`config.mk`:
```
export PLATFORM = asap7
export DESIGN_NAME = accumulator_bus_controller
export DESIGN_NICKNAME = d
export VERILOG_FILES = /design/src/rtl/accumulator_bus_controller.sv
export SDC_FILE = /design/constraint.sdc
export NUM_CORES = 1
export LEC_CHECK = 0
export BUFFER_PORTS_ARGS = -buffer_cell BUFx4_ASAP7_75t_R
export CORE_ASPECT_RATIO = 0.5
export CORE_MARGIN = 2.5
export CORE_UTILIZATION = 40
export CORNER = WC
export CTS_BUF_LIST = BUFx8_ASAP7_75t_R
export CTS_CLUSTER_DIAMETER = 8
export DETAILED_ROUTE_END_ITERATION = 16
export PLACE_DENSITY_LB_ADDON = 0.1
export SLEW_MARGIN = 20
export SYNTH_ARGS = -nofsm -noshare
export SYNTH_HDL_FRONTEND = slang
export SYNTH_SLANG_ARGS = --single-unit
```
`constraint.sdc`:
```
# times in ps, capacitances in fF
create_clock -name clk -period 890 [get_ports clk]
set_input_delay 0 -clock clk [delete_from_list [all_inputs] [get_ports clk]]
set_output_delay 0 -clock clk [all_outputs]
set_load 2 [all_outputs]
```
`src/rtl/accumulator_bus_controller.sv`:
```
// Bus arbiter and operand-memory sequencer for a cluster of accumulator
// processors. Operands live in a circular memory: FETCH pops from rd_ptr,
// SEND pushes a partial sum at wr_ptr. Each processor does two FETCHes and
// one SEND per step, so operands are reserved in pairs to avoid deadlock.
module accumulator_bus_controller #(
    parameter int NUM_PROC = 4,
    parameter int DATA_W   = 32,
    parameter int ADDR_W   = 8
) (
    input  logic                clk,
    input  logic                reset,
    input  logic                start,
    input  logic [ADDR_W-1:0]   init_count,
    input  logic [NUM_PROC-1:0] req,
    output logic [NUM_PROC-1:0] grant,
    input  logic [1:0]          op,
    output logic                signal,
    output logic [DATA_W-1:0]   read,
    input  logic [DATA_W-1:0]   write,
    output logic [ADDR_W-1:0]   mem_addr,
    output logic                mem_re,
    output logic                mem_we,
    output logic [DATA_W-1:0]   mem_wdata,
    input  logic [DATA_W-1:0]   mem_rdata,
    output logic [ADDR_W:0]     avail,
    output logic                done,
    output logic                proto_err
);

    localparam int IDX_W = (NUM_PROC > 1) ? $clog2(NUM_PROC) : 1;
    localparam int AW1   = ADDR_W + 1;

    localparam logic [1:0] OP_FETCH = 2'b01;
    localparam logic [1:0] OP_SEND  = 2'b10;

    typedef enum logic [2:0] {
        S_IDLE, S_ARB, S_WAIT_OP, S_RD, S_FETCH_ACK, S_WR, S_DONE
    } state_t;

    state_t              r_state;
    logic [NUM_PROC-1:0] r_grant;
    logic                r_signal;
    logic [ADDR_W-1:0]   r_mem_addr;
    logic                r_mem_re;
    logic                r_mem_we;
    logic [DATA_W-1:0]   r_mem_wdata;
    logic [ADDR_W:0]     r_avail;
    logic [ADDR_W:0]     r_reserved;
    logic                r_done;
    logic                r_proto_err;
    logic [ADDR_W-1:0]   r_rd_ptr;
    logic [ADDR_W-1:0]   r_wr_ptr;
    logic [IDX_W-1:0]    r_rr_ptr;
    logic [1:0]          r_phase [NUM_PROC];

    logic [ADDR_W:0]     w_free;
    logic [NUM_PROC-1:0] w_elig;
    logic                w_all_idle;
    logic                w_pick_vld;
    logic [IDX_W-1:0]    w_pick_idx;
    logic                w_eff_fetch;
    logic                w_op_valid;
    logic                w_op_bad;

    assign grant     = r_grant;
    assign signal    = r_signal;
    assign mem_addr  = r_mem_addr;
    assign mem_re    = r_mem_re;
    assign mem_we    = r_mem_we;
    assign mem_wdata = r_mem_wdata;
    assign avail     = r_avail;
    assign done      = r_done;
    assign proto_err = r_proto_err;

    // Fetched data is only presented while the fetch strobe is up.
    assign read = (r_state == S_FETCH_ACK) ? mem_rdata : '0;

    // Operands not yet promised to a processor that is mid-step.
    assign w_free = r_avail - r_reserved;

    // The granted processor's phase decides what the transfer really is.
    assign w_eff_fetch = (r_phase[r_rr_ptr] != 2'd2);
    assign w_op_valid  = (op == OP_FETCH) || (op == OP_SEND);
    assign w_op_bad    = ((op == OP_FETCH) && !w_eff_fetch) ||
                         ((op == OP_SEND) && w_eff_fetch);

    // Eligibility: mid-step processors always, fresh ones only if a pair is free.
    always_comb begin
        w_elig     = '0;
        w_all_idle = 1'b1;
        for (int i = 0; i < NUM_PROC; i++) begin
            w_elig[i] = req[i] && ((r_phase[i] != 2'd0) || (w_free >= AW1'(2)));
            if (r_phase[i] != 2'd0) begin
                w_all_idle = 1'b0;
            end
        end
    end

    // Round-robin pick: first eligible requester after the last grantee.
    always_comb begin
        int j;
        j          = 0;
        w_pick_vld = 1'b0;
        w_pick_idx = '0;
        for (int k = 1; k <= NUM_PROC; k++) begin
            j = (int'(r_rr_ptr) + k) % NUM_PROC;
            if (!w_pick_vld && w_elig[IDX_W'(j)]) begin
                w_pick_vld = 1'b1;
                w_pick_idx = IDX_W'(j);
            end
        end
    end

    // Main sequencer: arbitration, transfer handshakes and operand bookkeeping.
    always_ff @(posedge clk or posedge reset) begin
        if (reset) begin
            r_state     <= S_IDLE;
            r_grant     <= '0;
            r_signal    <= 1'b0;
            r_mem_addr  <= '0;
            r_mem_re    <= 1'b0;
            r_mem_we    <= 1'b0;
            r_mem_wdata <= '0;
            r_avail     <= '0;
            r_reserved  <= '0;
            r_done      <= 1'b0;
            r_proto_err <= 1'b0;
            r_rd_ptr    <= '0;
            r_wr_ptr    <= '0;
            r_rr_ptr    <= '0;
            for (int i = 0; i < NUM_PROC; i++) begin
                r_phase[i] <= 2'd0;
            end
        end else begin
            case (r_state)
                S_IDLE: begin
                    if (start) begin
                        r_rd_ptr   <= '0;
                        r_wr_ptr   <= init_count;
                        r_avail    <= {1'b0, init_count};
                        r_reserved <= '0;
                        r_state    <= S_ARB;
                    end
                end
                S_ARB: begin
                    if (w_all_idle && (r_avail <= AW1'(1))) begin
                        r_done  <= 1'b1;
                        r_state <= S_DONE;
                    end else if (w_pick_vld) begin
                        r_grant  <= NUM_PROC'(1) << w_pick_idx;
                        r_rr_ptr <= w_pick_idx;
                        if (r_phase[w_pick_idx] == 2'd0) begin
                            r_reserved <= r_reserved + AW1'(2);
                        end
                        r_state <= S_WAIT_OP;
                    end
                end
                S_WAIT_OP: begin
                    if (w_op_valid) begin
                        if (w_op_bad) begin
                            r_proto_err <= 1'b1;
                        end
                        if (w_eff_fetch) begin
                            r_mem_re   <= 1'b1;
                            r_mem_addr <= r_rd_ptr;
                            r_state    <= S_RD;
                        end else begin
                            r_mem_we    <= 1'b1;
                            r_mem_addr  <= r_wr_ptr;
                            r_mem_wdata <= write;
                            r_signal    <= 1'b1;
                            r_state     <= S_WR;
                        end
                    end
                end
                S_RD: begin
                    r_mem_re <= 1'b0;
                    r_signal <= 1'b1;
                    r_state  <= S_FETCH_ACK;
                end
                S_FETCH_ACK: begin
                    r_signal            <= 1'b0;
                    r_grant             <= '0;
                    r_rd_ptr            <= r_rd_ptr + ADDR_W'(1);
                    r_avail             <= r_avail - AW1'(1);
                    r_reserved          <= r_reserved - AW1'(1);
                    r_phase[r_rr_ptr]   <= r_phase[r_rr_ptr] + 2'd1;
                    r_state             <= S_ARB;
                end
                S_WR: begin
                    r_mem_we          <= 1'b0;
                    r_signal          <= 1'b0;
                    r_grant           <= '0;
                    r_wr_ptr          <= r_wr_ptr + ADDR_W'(1);
                    r_avail           <= r_avail + AW1'(1);
                    r_phase[r_rr_ptr] <= 2'd0;
                    r_state           <= S_ARB;
                end
                S_DONE: begin
                    r_grant <= '0;
                end
                default: begin
                    r_state <= S_IDLE;
                end
            endcase
        end
    end

endmodule

```
# == Yosys cells after proc, flatten, opt, wreduce, memory -nomap -nowiden ==
# Index checks and enable logic that the tools add are counted.
# classes
addsub,12
order_cmp,9
n_shift,1
reduce_logical,52
mux,63
bitwise,7
n_eq_ne,17
# op_table
cell,n
$pmux W9 S3,2
$pmux W8 S2,3
$mux W9,5
$mux W32,1
$mux W8,3
$reduce_and A3 Y1,7
$mux W1,20
$reduce_bool A2 Y1,10
$mux W2,9
$pmux W3 S6,1
$sub A9 B1 Y9 const B,2
$add A8 B1 Y8 const B,2
$lt A2 B4 Y1 const B,4
$ne A2 B2 Y1 const B,8
$mux W3,5
$logic_and A1 B1 Y1,11
$reduce_and A2 Y1,5
$add A9 B1 Y9 const B,1
$add A9 B2 Y9 const B,1
$eq A3 B3 Y1 const B,3
$ge A9 B2 Y1 const B,1
$le A9 B1 Y1 const B,1
$reduce_bool A3 Y1,3
$sub A9 B9 Y9,1
30 further kinds,52
# word_totals
output_inout_bits,90
register_bits,96
input_bits,81

# == Longest topological paths before layout ==
# Gate-level depths: netlist (run 1).
# depth
depth_word,26
depth_mapped,17
mapped_depth_nobuf,15

# == Least setup slack after synthesis (run 1) ==
# No wires, ideal clock.
# synth_timing
path_kind,register to register
start,register r_reserved[0]
end,register r_reserved[8]
t_required_ps,857.5
slack_ps,-16.8
path_stages_with_launch,18
t_arrival_ps,874.3
cell_sequence,DFFASRHQNx1 > BUFx4f > INVx1 > NAND2x1 > FAx1 > INVx1 > MAJx2 > MAJx2 > XOR2x2 > OR3x1 > OR5x1 > OA211x2 > AO22x2 > OA22x2 > AOI221x1 > AO211x2 > OA211x2 > BUFx6f
# synth_via
elab_chain_cells,24
elab_cells_between_ends,50
# synth_lines
element,line_no,source
"start, declared",48,logic [ADDR_W:0] r_reserved;
"start signal, assigned",153,r_reserved <= r_reserved + AW1'(2);
"start signal, assigned",186,r_reserved <= r_reserved - AW1'(1);
$sub A9 B9 Y9,79,assign w_free = r_avail - r_reserved;
$ge A9 B2 Y1,92,w_elig[i] = req[i] && ((r_phase[i] != 2'd0) || (w_free >= AW1'(2)));
$logic_or A1 B1 Y1,92,
$logic_and A1 B1 Y1,92,
$bmux W1 S2,107,if (!w_pick_vld && w_elig[IDX_W'(j)]) begin
$mux W1 (implied by the code) (2 in a row),107,
$mux W1,107,
$logic_not A1 Y1,107,
[6 not listed],--,
$logic_and A1 B1 Y1,107,
$mux W2,107,
$not A2 Y3 (implied by the code),152,if (r_phase[w_pick_idx] == 2'd0) begin
$bmux W2 S2,152,
$mux W2 (implied by the code) (2 in a row),152,
$logic_not A2 Y1,152,
$ne A2 B2 Y1 (no line),--,
$reduce_and A5 Y1 (no line),--,
# Several ways; a longest one is shown, not always the timed one. The select of a mux whose other input is x is not followed.
# A chain may end at the register's enable or synchronous reset.

# == Worst setup path after layout (run 1) ==
# layout_timing
start,register r_reserved[0]
end,register r_reserved[4]
# The elaborated chain is that of the path after synthesis.

==> reports/summary.log, run 1 <==
INFO  place          dpl_hpwl=2160um
INFO  synthesis      synth_seq_area_share=0.376
INFO  detailed_routing post-route-drc-count=0
INFO  finish         diodes=0
INFO  setup_path     critical_path_arrival=940ps
INFO  pwr            finalPower=0.000734W
INFO  sta            period_share=0.968
INFO  cts            cts.repair.resized=0
INFO  synthesis      synthFlopType=DFFASRHQNx1
INFO  finish         flow.area_growth_from_synthesis=31.2%
INFO  global_routing grt_max_degree=68
INFO  synthesis      post-synth-top-count-cell=INVx1
INFO  synthesis      post_synthesis_cell_type_count=56
INFO  floorplan      chipWidth=27.0um
INFO  floorplan      start_util=0.409
INFO  sta            max_freq=1160MHz
INFO  detailed_routing detailroute.via_count=8233
INFO  floorplan      total_i_o_pin_count=171
INFO  detailed_routing first_pass_iteration_count_of_the_detailed_router=4
INFO  pwr            power_density_relative_to_cell_area=5780nW/um^2
INFO  cts            insertion_delay=85ps
INFO  setup_path     timing.critical_path.buf_inv=4
INFO  detailed_routing routed_wire_length_per_instance=2.41um
INFO  detailed_routing drt.antenna.violating_nets=0
INFO  setup_path     critical-path-top-delay-family=compound AO/OA/AOI/OAI gates
INFO  run            maxCapViolations=0
INFO  synthesis      yosys_register_bits=96
INFO  cts            tritoncts_num_sinks=96
INFO  floorplan      floorplan.die_area=432squm
INFO  synthesis      ys_warn_count=1
INFO  outcome        run_status=completed
INFO  cts            clk_pin_slew=30ps
INFO  setup_path     slowest_delay=101ps
INFO  sta            timing_hold_violations_final=0
INFO  synthesis      synth_area_leaders=DFFASRHQNx1, AO21x1, OA21x2
INFO  cts            ctsRootBufferMaster=BUFx8
INFO  cts            clock_tree.htree_level_count=3
INFO  sta            maxSlewViolCount=0
INFO  finish         nets=1157
INFO  synthesis      post_synth_inst_count=740
INFO  pwr            vdd.ir_drop.worst=2.98mV
INFO  setup_path     timing.critical_path.to_type=flip-flop
INFO  global_routing global_route_wire_length_before_repair=4220um
INFO  setup_path     worstPathMaxFanout=6
INFO  setup_path     worstSetupPathType=reg2reg
INFO  setup_path     critical_path.cell_chain=INVx2 > NAND2x1 > FAx1 > INVx1 > MAJx2 > AO221x1 > AO21x1 > AO22x1 > OR5x1 > OA211x2 > AO22x2 > NOR2x2 > AOI221x1 > BUFx6f > BUFx2 > AO21x1 > OA211x2
INFO  detailed_routing post_drt_via_cell_ratio=7.10
INFO  sta            fin_crit=861ps
INFO  detailed_routing route.final.wire_length=2800um
INFO  place          port_buffers=170
INFO  setup_path     critPathLaunchType=flip-flop
INFO  finish         fraction_of_final_layout_cells_sized_beyond_drive_strength_1=0.469
INFO  pwr            leakage=1450nW
INFO  place          gpl_wtd_cong=0.583
INFO  synthesis      mappedNetlistArea=96.8squm
INFO  sta            slew_headroom=0.343
INFO  sta            tightestPinTransition=210ps
INFO  floorplan      rows=40
INFO  cts            tritoncts.num_buffers=9
INFO  sta            clock-skew-final=7.28ps
INFO  detailed_routing drt_iter0_drc=214
INFO  global_routing globalRoute.totalOverflow=0
INFO  min_path       hold_path.class=in2reg
INFO  setup_path     cp_slowest_cell=DFFASRHQNx1
INFO  synthesis      synth.largest_area_cell=DFFASRHQNx1
INFO  setup_path     worst-endpoint-required=969ps
INFO  synthesis      netlist_top_cells_count=INVx1, DFFASRHQNx1, AO21x1
INFO  sta            final.hold.worst_slack=8.09ps
INFO  synthesis      synth.avg_cell_area=0.131squm
INFO  floorplan      core_region_area=237squm
INFO  synthesis      synth_top_area_share=0.376
INFO  sta            number_of_setup_violations_in_the_final_report=0
INFO  cts            cts_tree=built
INFO  floorplan      floorplan.die.height=16um
INFO  cts            clock_path_buffers=2
INFO  synthesis      async_reset_ff_frac=1.00
INFO  global_routing grt_pass1_vias=7313
INFO  global_routing grt_util_all_layers=0.0766
INFO  sta            grt_setup_unrepaired=no
-- what timing repair did --
item                                   CTS  global route
endpoints found under the hold margin  113            17
hold buffers                            81             3
pin swaps                                1             2
setup buffers                            2             2
setup endpoints to repair                7             7
-- worst register-to-register path, stage delays in order, from the launching register on --
cell         delay [ps]
DFFASRHQNx1         101
INVx2                22
NAND2x1              20
FAx1                 54
INVx1                26
MAJx2                46
AO221x1              53
AO21x1               46
AO22x1               43
OR5x1                90
OA211x2              72
AO22x2               50
NOR2x2               32
AOI221x1             37
BUFx6f               40
BUFx2                36
AO21x1               34
OA211x2              56
-- layout by cell type, fill, tap and decap left out, drive strengths merged, types with 8 or more instances in the layout --
cell type and n:
AO22 12, AND2 68, OAI21 11, AND3 19, OR3 33, OR2 11, AO221 10, INV 111
AOI21 8, BUF 291, AO32 13, AO21 92, DFFASRHQN 96, OA21 70, NAND2 53, NOR2 9
TIEHI 96, OA211 17, XNOR2 11
-- metrics by stage --
stage               instance area [sq um]  cells  worst slack, ps  setup TNS [ps]  utilization
floorplan                             101    835            0.860               0            -
global placement                      117   1054             13.7               0        0.494
detailed placement                    117   1054           -0.110          -0.110        0.494
CTS                                   126   1153             19.4               0        0.532
global route                          127   1160             5.27               0        0.536
finish                                127   1160             28.9               0        0.536
-- report_power, final --
part           switching, W  internal (W)  leakage, nW
Sequential        0.0000374      0.000160          227
Combinational      0.000221      0.000238         1180
Clock             0.0000430     0.0000322         45.5
Total              0.000302      0.000431         1450
-- layout make-up --
type,count,area (sq um)
clock inverters,7,1.25
fillers,1270,110
well taps,80,2.33
repair buffers,282,26.2
inverters,106,4.93
multi-input cells,484,50.1
clock buffers,9,1.57
tie cells,96,4.20
flip-flops and latches,96,36.4
-- state kept, by name, summed over array words and instances (netlist names), 3 cells and up --
| register | cells |
|---|---|
| r_state | 3 |
| r_rd_ptr | 8 |
| avail | 9 |
| grant | 4 |
| mem_addr | 8 |
| r_wr_ptr | 8 |
| r_reserved | 9 |
| r_phase | 8 |
| mem_wdata | 32 |
-- kinds of logic after synthesis --
group,after synthesis,synth area share
AOI/OAI and AO/OA,250,0.280
and+or+nand+nor,213,0.202
buffers and inverters,159,0.106
DFF,96,0.376
xor gates and xnor gates,18,0.0304
adders and majority gates,3,0.00482
other,1,0.000452
-- per-layer routing --
| layer | vias up | GRT usage | part of all wire | wire length (um) |
|---|---|---|---|---|
| M5 | 0 | 0.0279 | 0.063 | 176 |
| M4 | 147 | 0.0342 | 0.10 | 287 |
| M6 | 0 | 0 | 0 | 0 |
| M3 | 558 | 0.146 | 0.46 | 1290 |
| M1 | 3074 | - | - | - |
| M7 | - | 0 | 0 | 0 |
| M2 | 4454 | 0.167 | 0.38 | 1050 |
-- path summary, 6_finish.rpt --
kind,cells past startpoint,endpoint,slack (ps),startpoint
setup reg to reg,17,r_reserved[4],29,r_reserved[0]
hold reg to reg,1,mem_we,88,mem_we
min in group asynchronous,5,r_rd_ptr[7],17,reset
max in group asynchronous,6,mem_wdata[18],707,reset
setup / recovery,17,r_reserved[4],29,r_reserved[0]
hold / removal,4,avail[6],8,init_count[6]
No activity file was read; power rests on OpenSTA's default activity.
==> inputs of run 2 (changes only) <==
- ABC_AREA: not set -> 1
==> reports/summary.log, run 2 <==
INFO  outcome        run_status=completed
INFO  cts            clock_tree.htree_level_count=3 [unchanged]
INFO  setup_path     slowest_delay=101ps [about the same]
INFO  detailed_routing first_pass_iteration_count_of_the_detailed_router=3 [-1]
INFO  synthesis      yosys_register_bits=96 [unchanged]
INFO  pwr            finalPower=0.000886W [+21%]
INFO  place          dpl_worst_slack=1.04ps [+1.15 ps]
INFO  finish         largest_reg_flops=32 [unchanged]
INFO  detailed_routing detailroute.wirelength.m3=1160um [-10%]
INFO  floorplan      start_util=0.411 [+0.00263]
INFO  sta            final.hold.worst_slack=9.36ps [+1.26 ps]
INFO  detailed_routing drt_iter0_drc=170 [-21%]
INFO  setup_path     timing.critical_path.to_type=flip-flop
INFO  detailed_routing post-route-drc-count=0 [unchanged]
INFO  finish         flow.area_growth_from_synthesis=31.9%
INFO  floorplan      chipWidth=27.7um [+2.7%]
INFO  cts            tritoncts.num_buffers=9 [unchanged]
INFO  cts            clk_pin_slew=31ps [about the same]
INFO  finish         fraction_of_final_layout_cells_sized_beyond_drive_strength_1=0.345 [-0.123]
INFO  synthesis      synth.avg_cell_area=0.124squm [-4.9%]
INFO  setup_path     worst-endpoint-required=945ps [-25 ps]
INFO  min_path       hold_crit_start=write[25]
INFO  floorplan      floorplan.die.height=16.4um [+2.3%]
INFO  sta            max_freq=1170MHz [+0.73%]
INFO  pwr            power_density_relative_to_cell_area=6510nW/um^2 [+13%]
INFO  sta            timing_hold_violations_final=0 [unchanged]
INFO  finish         nets=1268 [+9.6%]
INFO  global_routing global_route_wire_length_before_repair=4190um [-0.64%]
INFO  synthesis      post_synthesis_cell_type_count=39 [-30%]
INFO  detailed_routing post_drt_via_cell_ratio=6.73 [-5.2%]
INFO  setup_path     critPathLaunchType=flip-flop
INFO  finish         diodes=0 [unchanged]
INFO  place          dpl_hpwl=2170um [+0.40%]
INFO  setup_path     crit-reg2reg-launch=r_reserved[0]
INFO  pwr            vdd.ir_drop.worst=2.18mV [-27%]
INFO  sta            tightestPinTransition=211ps [+0.987 ps]
INFO  cts            ctsRootBufferMaster=BUFx8
INFO  detailed_routing wl_m2=1060um [+1.0%]
INFO  detailed_routing route.final.wire_length=2730um [-2.6%]
INFO  place          gpl_wtd_cong=0.571 [-2.1%]
INFO  floorplan      rows=41 [+2.5%]
INFO  synthesis      synth_seq_area_share=0.352 [-0.0237]
INFO  detailed_routing route.m4.wl=389um [+36%]
INFO  setup_path     cp.depth=21 [+4]
INFO  floorplan      core_region_area=251squm [+6.0%]
INFO  detailed_routing drt.antenna.violating_nets=0 [unchanged]
INFO  sta            fin_crit=855ps [-6.27 ps]
INFO  global_routing globalRoute.totalOverflow=0 [unchanged]
INFO  synthesis      ys_warn_count=1 [unchanged]
INFO  sta            period_share=0.960 [-0.00704]
INFO  min_path       holdPathEnd=mem_wdata[25]
INFO  sta            worst_setup_margin=35.2ps [+6.27 ps]
INFO  run            maxCapViolations=0 [unchanged]
INFO  synthesis      async_reset_ff_frac=1.00 [unchanged]
INFO  pwr            leakage=1470nW [+1.5%]
INFO  synthesis      post-synth-top-count-cell=INVx1
INFO  synthesis      post_synth_inst_count=830 [+12%]
INFO  synthesis      netlist_top_cells_count=INVx1, NOR2x1, DFFASRHQNx1
INFO  global_routing grt_util_all_layers=0.0724 [-0.00415]
INFO  detailed_routing routed_wire_length_per_instance=2.14um [-11%]
INFO  setup_path     timing.critical_path.buf_inv=4 [unchanged]
INFO  min_path       hold_path.class=in2reg
INFO  setup_path     worstSetupPathType=reg2reg
INFO  synthesis      synth.largest_area_cell=DFFASRHQNx1
INFO  min_path       worst_hold_path.num_cells=4 [unchanged]
INFO  floorplan      floorplan.die_area=454squm [+5.0%]
INFO  finish         mostFrequentLayoutCell=BUFx4
INFO  setup_path     worst_r2r_path_depth=21 [+4]
INFO  finish         final_cell_mix=BUFx4, INVx1, BUFx2
INFO  setup_path     critical-path-top-cell-by-count=AOI21x1
INFO  detailed_routing detailroute.via_count=8564 [+4.0%]
INFO  sta            number_of_setup_violations_in_the_final_report=0 [unchanged]
INFO  global_routing grt_max_degree=51 [-25%]
INFO  setup_path     cp_slowest_cell=DFFASRHQNx1
INFO  cts            insertion_delay=83ps [-2 ps]
INFO  setup_path     critical-path-top-delay-family=simple AND/OR/NAND/NOR gates
INFO  synthesis      synthFlopType=DFFASRHQNx1
INFO  synthesis      synth_area_leaders=DFFASRHQNx1, NOR2x1, AO21x1
INFO  finish         n_fill_cell=1332 [+4.9%]
INFO  setup_path     timing.reg2reg.setup_slack=35ps [+6 ps]
INFO  sta            maxSlewViolCount=0 [unchanged]
INFO  setup_path     critical_path_arrival=910ps [-31 ps]
INFO  synthesis      mappedNetlistArea=103squm [+6.7%]
INFO  synthesis      synth_top_area_share=0.352 [-0.0237]
INFO  sta            slew_headroom=0.340 [-0.00309]
INFO  sta            clock-skew-final=5.66ps [-1.63 ps]
INFO  floorplan      total_i_o_pin_count=171 [unchanged]
INFO  cts            tritoncts_num_sinks=96 [unchanged]
INFO  setup_path     critical_path.cell_chain=INVx2 > NAND2x2 > FAx1 > INVx1 > NAND2x1 > AOI21x1 > AOI21x1 > XOR2x2 > NAND3x2 > NOR3x1 > OAI21x1 > AOI21x1 > NOR2x2 > BUFx2 > OAI21x1 > OAI21x1 > NAND3x1 > BUFx6f > NAND3x2 > AOI21x1 > NOR2x1
INFO  cts            cts_tree=built
INFO  global_routing grt_pass1_vias=7773 [+6.3%]
INFO  place          port_buffers=170 [unchanged]
INFO  setup_path     worstPathMaxFanout=8 [+2]
INFO  cts            clock_path_buffers=2 [unchanged]
INFO  setup_path     timing.rr.end=r_reserved[2]
## run 2: worst min-delay path, stage by stage
cell    delay, ps
BUFx2          23
BUFx4          37
BUFx2          28
AO21x1         30
## run 2: logic make-up (layout without fill, tap and decap cells)
group                    after synthesis  in the layout  share of synthesized area
adder cells (fa/ha/maj)                1              1                    0.00198
AO/OA/AOI/OAI                        245            245                      0.254
other                                  1             96                   0.000423
AND/OR/NAND/NOR                      275            275                      0.255
XOR/XNOR                              26             26                     0.0404
buffers and inverters                186            452                     0.0951
flip-flops                            96             96                      0.352
## run 2: power by group
part	total (W)	internal [W]	switching, W
sequential	0.000212	0.000166	0.0000455
clock	0.0000702	0.0000307	0.0000395
combinational	0.000604	0.000269	0.000334
## run 2: worst max-delay path by stage
stage	start	to	slack (ps)
floorplan	r_reserved[0]	r_reserved[1]	30
global placement	r_reserved[1]	r_reserved[1]	14
detailed placement	r_reserved[0]	r_reserved[7]	1
CTS	r_reserved[0]	r_reserved[2]	0.9
global route	r_reserved[0]	r_reserved[2]	-4
finish	r_reserved[0]	r_reserved[2]	35
## run 2: through the flow
step	TNS, ps	instances	util	instance area, sq um
3_3_place_gp	0	1165	0.503	126
2_1_floorplan	0	925	-	107
5_1_grt	-10.1	1273	0.543	136
6_report	0	1273	0.543	136
4_1_cts	0	1261	0.536	135
3_5_place_dp	0	1165	0.503	126
## run 2: cell type report
cell class	count	area (sq um)	area share
repair buffers	290	26.7	0.196
well taps	82	2.39	0.0176
tie cells	96	4.20	0.0308
clock inverters	7	0.875	0.00642
inverters	146	6.75	0.0496
multi-input cells	547	57.3	0.421
flip-flops and latches	96	36.4	0.267
clock buffers	9	1.57	0.0116
## run 2: timing repair
item | CTS | global route
endpoints found under the hold margin | 96 | 0
setup buffers | 0 | 10
gates resized for setup | 0 | 5
hold buffers | 80 | 0
endpoints found under the setup margin | 0 | 8
## run 2: per-layer routing
layer	part of all wire	global-route usage
M2	0.39	0.159
M6	0	0
M5	0.044	0.0198
M3	0.42	0.129
M7	0	0
M4	0.14	0.0496
==> inputs of run 3 (changes only) <==
- ABC_AREA: 1 -> not set
- RECOVER_POWER: not set -> 100
==> reports/summary.log, run 3 (synthesis gave the netlist of run 1 again) <==
INFO  detailed_routing post-route-drc-count=0 [unchanged]
INFO  sta            final.hold.worst_slack=7.88ps [-1.48 ps]
INFO  place          gpl_wtd_cong=0.583 [+2.1%]
INFO  floorplan      core_region_area=237squm [-5.7%]
INFO  floorplan      total_i_o_pin_count=171 [unchanged]
INFO  cts            ctsRootBufferMaster=BUFx8
INFO  finish         largest_reg_flops=32 [unchanged]
INFO  detailed_routing post_drt_via_cell_ratio=7.13 [+6.0%]
INFO  detailed_routing detailroute.wirelength.m3=1280um [+11%]
INFO  pwr            clock_power_share=0.103 [+0.024]
INFO  cts            clk_pin_slew=31ps [about the same]
INFO  pwr            leakage=1440nW [-2.6%]
INFO  floorplan      floorplan.die_area=432squm [-4.8%]
INFO  detailed_routing drt_iter0_drc=181 [+6.5%]
INFO  setup_path     timing.critical_path.to_type=flip-flop
INFO  global_routing globalRoute.totalOverflow=0 [unchanged]
INFO  sta            clock-skew-final=7.21ps [+1.55 ps]
INFO  finish         mostFrequentLayoutCell=BUFx4
INFO  place          dpl_worst_slack=-0.110ps [-1.15 ps]
INFO  detailed_routing route.final.wire_length=2800um [+2.7%]
INFO  pwr            switching_power=0.000301W [-28%]
INFO  detailed_routing drt.antenna.violating_nets=0 [unchanged]
INFO  pwr            power.share.switching=0.411 [-0.0617]
INFO  finish         n_fill_cell=1277 [-4.1%]
INFO  cts            cts.repair.resized=0 [unchanged]
INFO  detailed_routing first_pass_iteration_count_of_the_detailed_router=4 [+1]
INFO  floorplan      rows=40 [-2.4%]
INFO  pwr            comb_power_share=0.627 [-0.055]
INFO  detailed_routing route.m4.wl=285um [-27%]
INFO  floorplan      chipWidth=27.0um [-2.6%]
INFO  detailed_routing routed_wire_length_per_instance=2.42um [+13%]
INFO  cts            clock_tree.htree_level_count=3 [unchanged]
INFO  finish         diodes=0 [unchanged]
INFO  finish         fraction_of_final_layout_cells_sized_beyond_drive_strength_1=0.464 [+0.119]
INFO  setup_path     worst-endpoint-required=970ps [+25 ps]
INFO  finish         post_layout_nonfiller_instances=1160 [-8.9%]
INFO  finish         multi_input_comb_area=50.1squm [-12%]
INFO  min_path       hold_path.class=in2reg
INFO  floorplan      floorplan.die.height=16um [-2.2%]
INFO  pwr            power_density_relative_to_cell_area=5790nW/um^2 [-11%]
INFO  detailed_routing detailroute.via_count=8269 [-3.4%]
INFO  sta            slew_headroom=0.295 [-0.0451]
INFO  sta            max_freq=1160MHz [-0.67%]
INFO  cts            clock_path_buffers=2 [unchanged]
INFO  finish         final_cell_mix=BUFx4, BUFx2, INVx1
INFO  run            maxCapViolations=0 [unchanged]
INFO  setup_path     worst_r2r_path_depth=17 [-19%]
INFO  global_routing grt_pass1_vias=7313 [-5.9%]
INFO  sta            timing_hold_violations_final=0 [unchanged]
INFO  finish         seq_area=36.4squm [unchanged]
INFO  min_path       worst_hold_path.num_cells=4 [unchanged]
INFO  cts            tritoncts.num_buffers=9 [unchanged]
INFO  cts            cts_tree=built
INFO  outcome        run_status=completed
INFO  detailed_routing wl_m2=1060um [-0.56%]
INFO  sta            number_of_setup_violations_in_the_final_report=0 [unchanged]
INFO  setup_path     worstSetupPathType=reg2reg
INFO  sta            period_share=0.967 [+0.00651]
INFO  global_routing grt_util_all_layers=0.0766 [+0.00415]
INFO  setup_path     worstPathMaxFanout=6 [-2]
INFO  place          port_buffers=170 [unchanged]
INFO  sta            grt_setup_unrepaired=no
INFO  place          placed_cells_incl_taps=1054 [-9.5%]
INFO  pwr            vdd.ir_drop.worst=2.98mV [+37%]
INFO  pwr            sequentialPowerShare=0.270 [+0.031]
INFO  cts            insertion_delay=85ps [+2 ps]
INFO  global_routing grt_max_degree=68 [+33%]
INFO  finish         nets=1157 [-8.8%]
INFO  detailed_routing maxUsedRoutingLayer=M5
INFO  cts            tritoncts_num_sinks=96 [unchanged]
INFO  floorplan      start_util=0.409 [-0.00263]
INFO  finish         flow.area_growth_from_synthesis=30.5%
INFO  pwr            p_int=0.000430W [-7.8%]
INFO  setup_path     critPathLaunchType=flip-flop
INFO  place          dpl_hpwl=2160um [-0.40%]
INFO  setup_path     critical_path_arrival=940ps [+31 ps]
INFO  sta            worst_setup_margin=29.4ps [-5.79 ps]
INFO  sta            maxSlewViolCount=0 [unchanged]
INFO  sta            tightestPinTransition=226ps [+14.4 ps]
INFO  global_routing global_route_wire_length_before_repair=4220um [+0.64%]
INFO  sta            fin_crit=861ps [+5.79 ps]
[run 3: through the flow]
step | TNS [ps] | cell area (sq um) | total power, W | utilization
CTS | 0 | 126 | 0.000736 | 0.532
detailed placement | -0.110 | 117 | 0.000652 | 0.494
global placement | 0 | 117 | 0.000650 | 0.494
finish | 0 | 126 | 0.000732 | 0.533
floorplan | 0 | 101 | 0.000557 | -
global route | 0 | 126 | 0.000764 | 0.533
[run 3: what timing repair did]
action	CTS	global route
endpoints found under the hold margin	113	17
pin swaps	1	2
setup endpoints to repair	7	7
hold buffers	81	3
setup buffers	2	2
[run 3: worst paths after layout]
| kind | to | slack, ps | startpoint |
|---|---|---|---|
| min in group asynchronous | r_rd_ptr[7] | 60 | reset |
| hold reg to reg | mem_we | 88 | mem_we |
| setup / recovery | r_reserved[4] | 29 | r_reserved[0] |
| max in group asynchronous | r_reserved[8] | 499 | reset |
| setup reg to reg | r_reserved[4] | 29 | r_reserved[0] |
| hold / removal | avail[6] | 8 | init_count[6] |
[run 3: worst max-delay path: stages, from the launching register on]
cell and delay (ps):
DFFASRHQNx1 101, INVx2 21, NAND2x1 19, FAx1 54
INVx1 26, MAJx2 46, AO221x1 53, AO21x1 46
AO22x1 43, OR5x1 90, OA211x2 71, AO22x2 50
NOR2x2 32, AOI221x1 36, BUFx6f 40, BUFx2 35
AO21x1 33, OA211x2 56
[run 3: area by class of cell]
type / instances / share of cell area
Clock inverter: 7 / 0.00993
Clock buffer: 9 / 0.0125
Sequential cell: 96 / 0.288
Multi-Input combinational cell: 484 / 0.397
Inverter: 106 / 0.0377
Timing Repair Buffer: 282 / 0.203
Tap cell: 80 / 0.0185
Tie cell: 96 / 0.0332
[run 3: metal layers]
metal,vias up,track usage
M3,571,0.146
M1,3075,-
M5,0,0.0279
M6,0,0
M2,4471,0.167
M7,-,0
M4,152,0.0342
[run 3: power by group through the flow]
| stage | combinational [W] | sequential (W) | clock, W |
|---|---|---|---|
| finish | 0.000459 | 0.000198 | 0.0000753 |
| global route | 0.000483 | 0.000201 | 0.0000800 |
| CTS | 0.000461 | 0.000198 | 0.0000765 |
| detailed placement | 0.000452 | 0.000201 | 0 |
| global placement | 0.000450 | 0.000200 | 0 |
| floorplan | 0.000369 | 0.000188 | 0 |
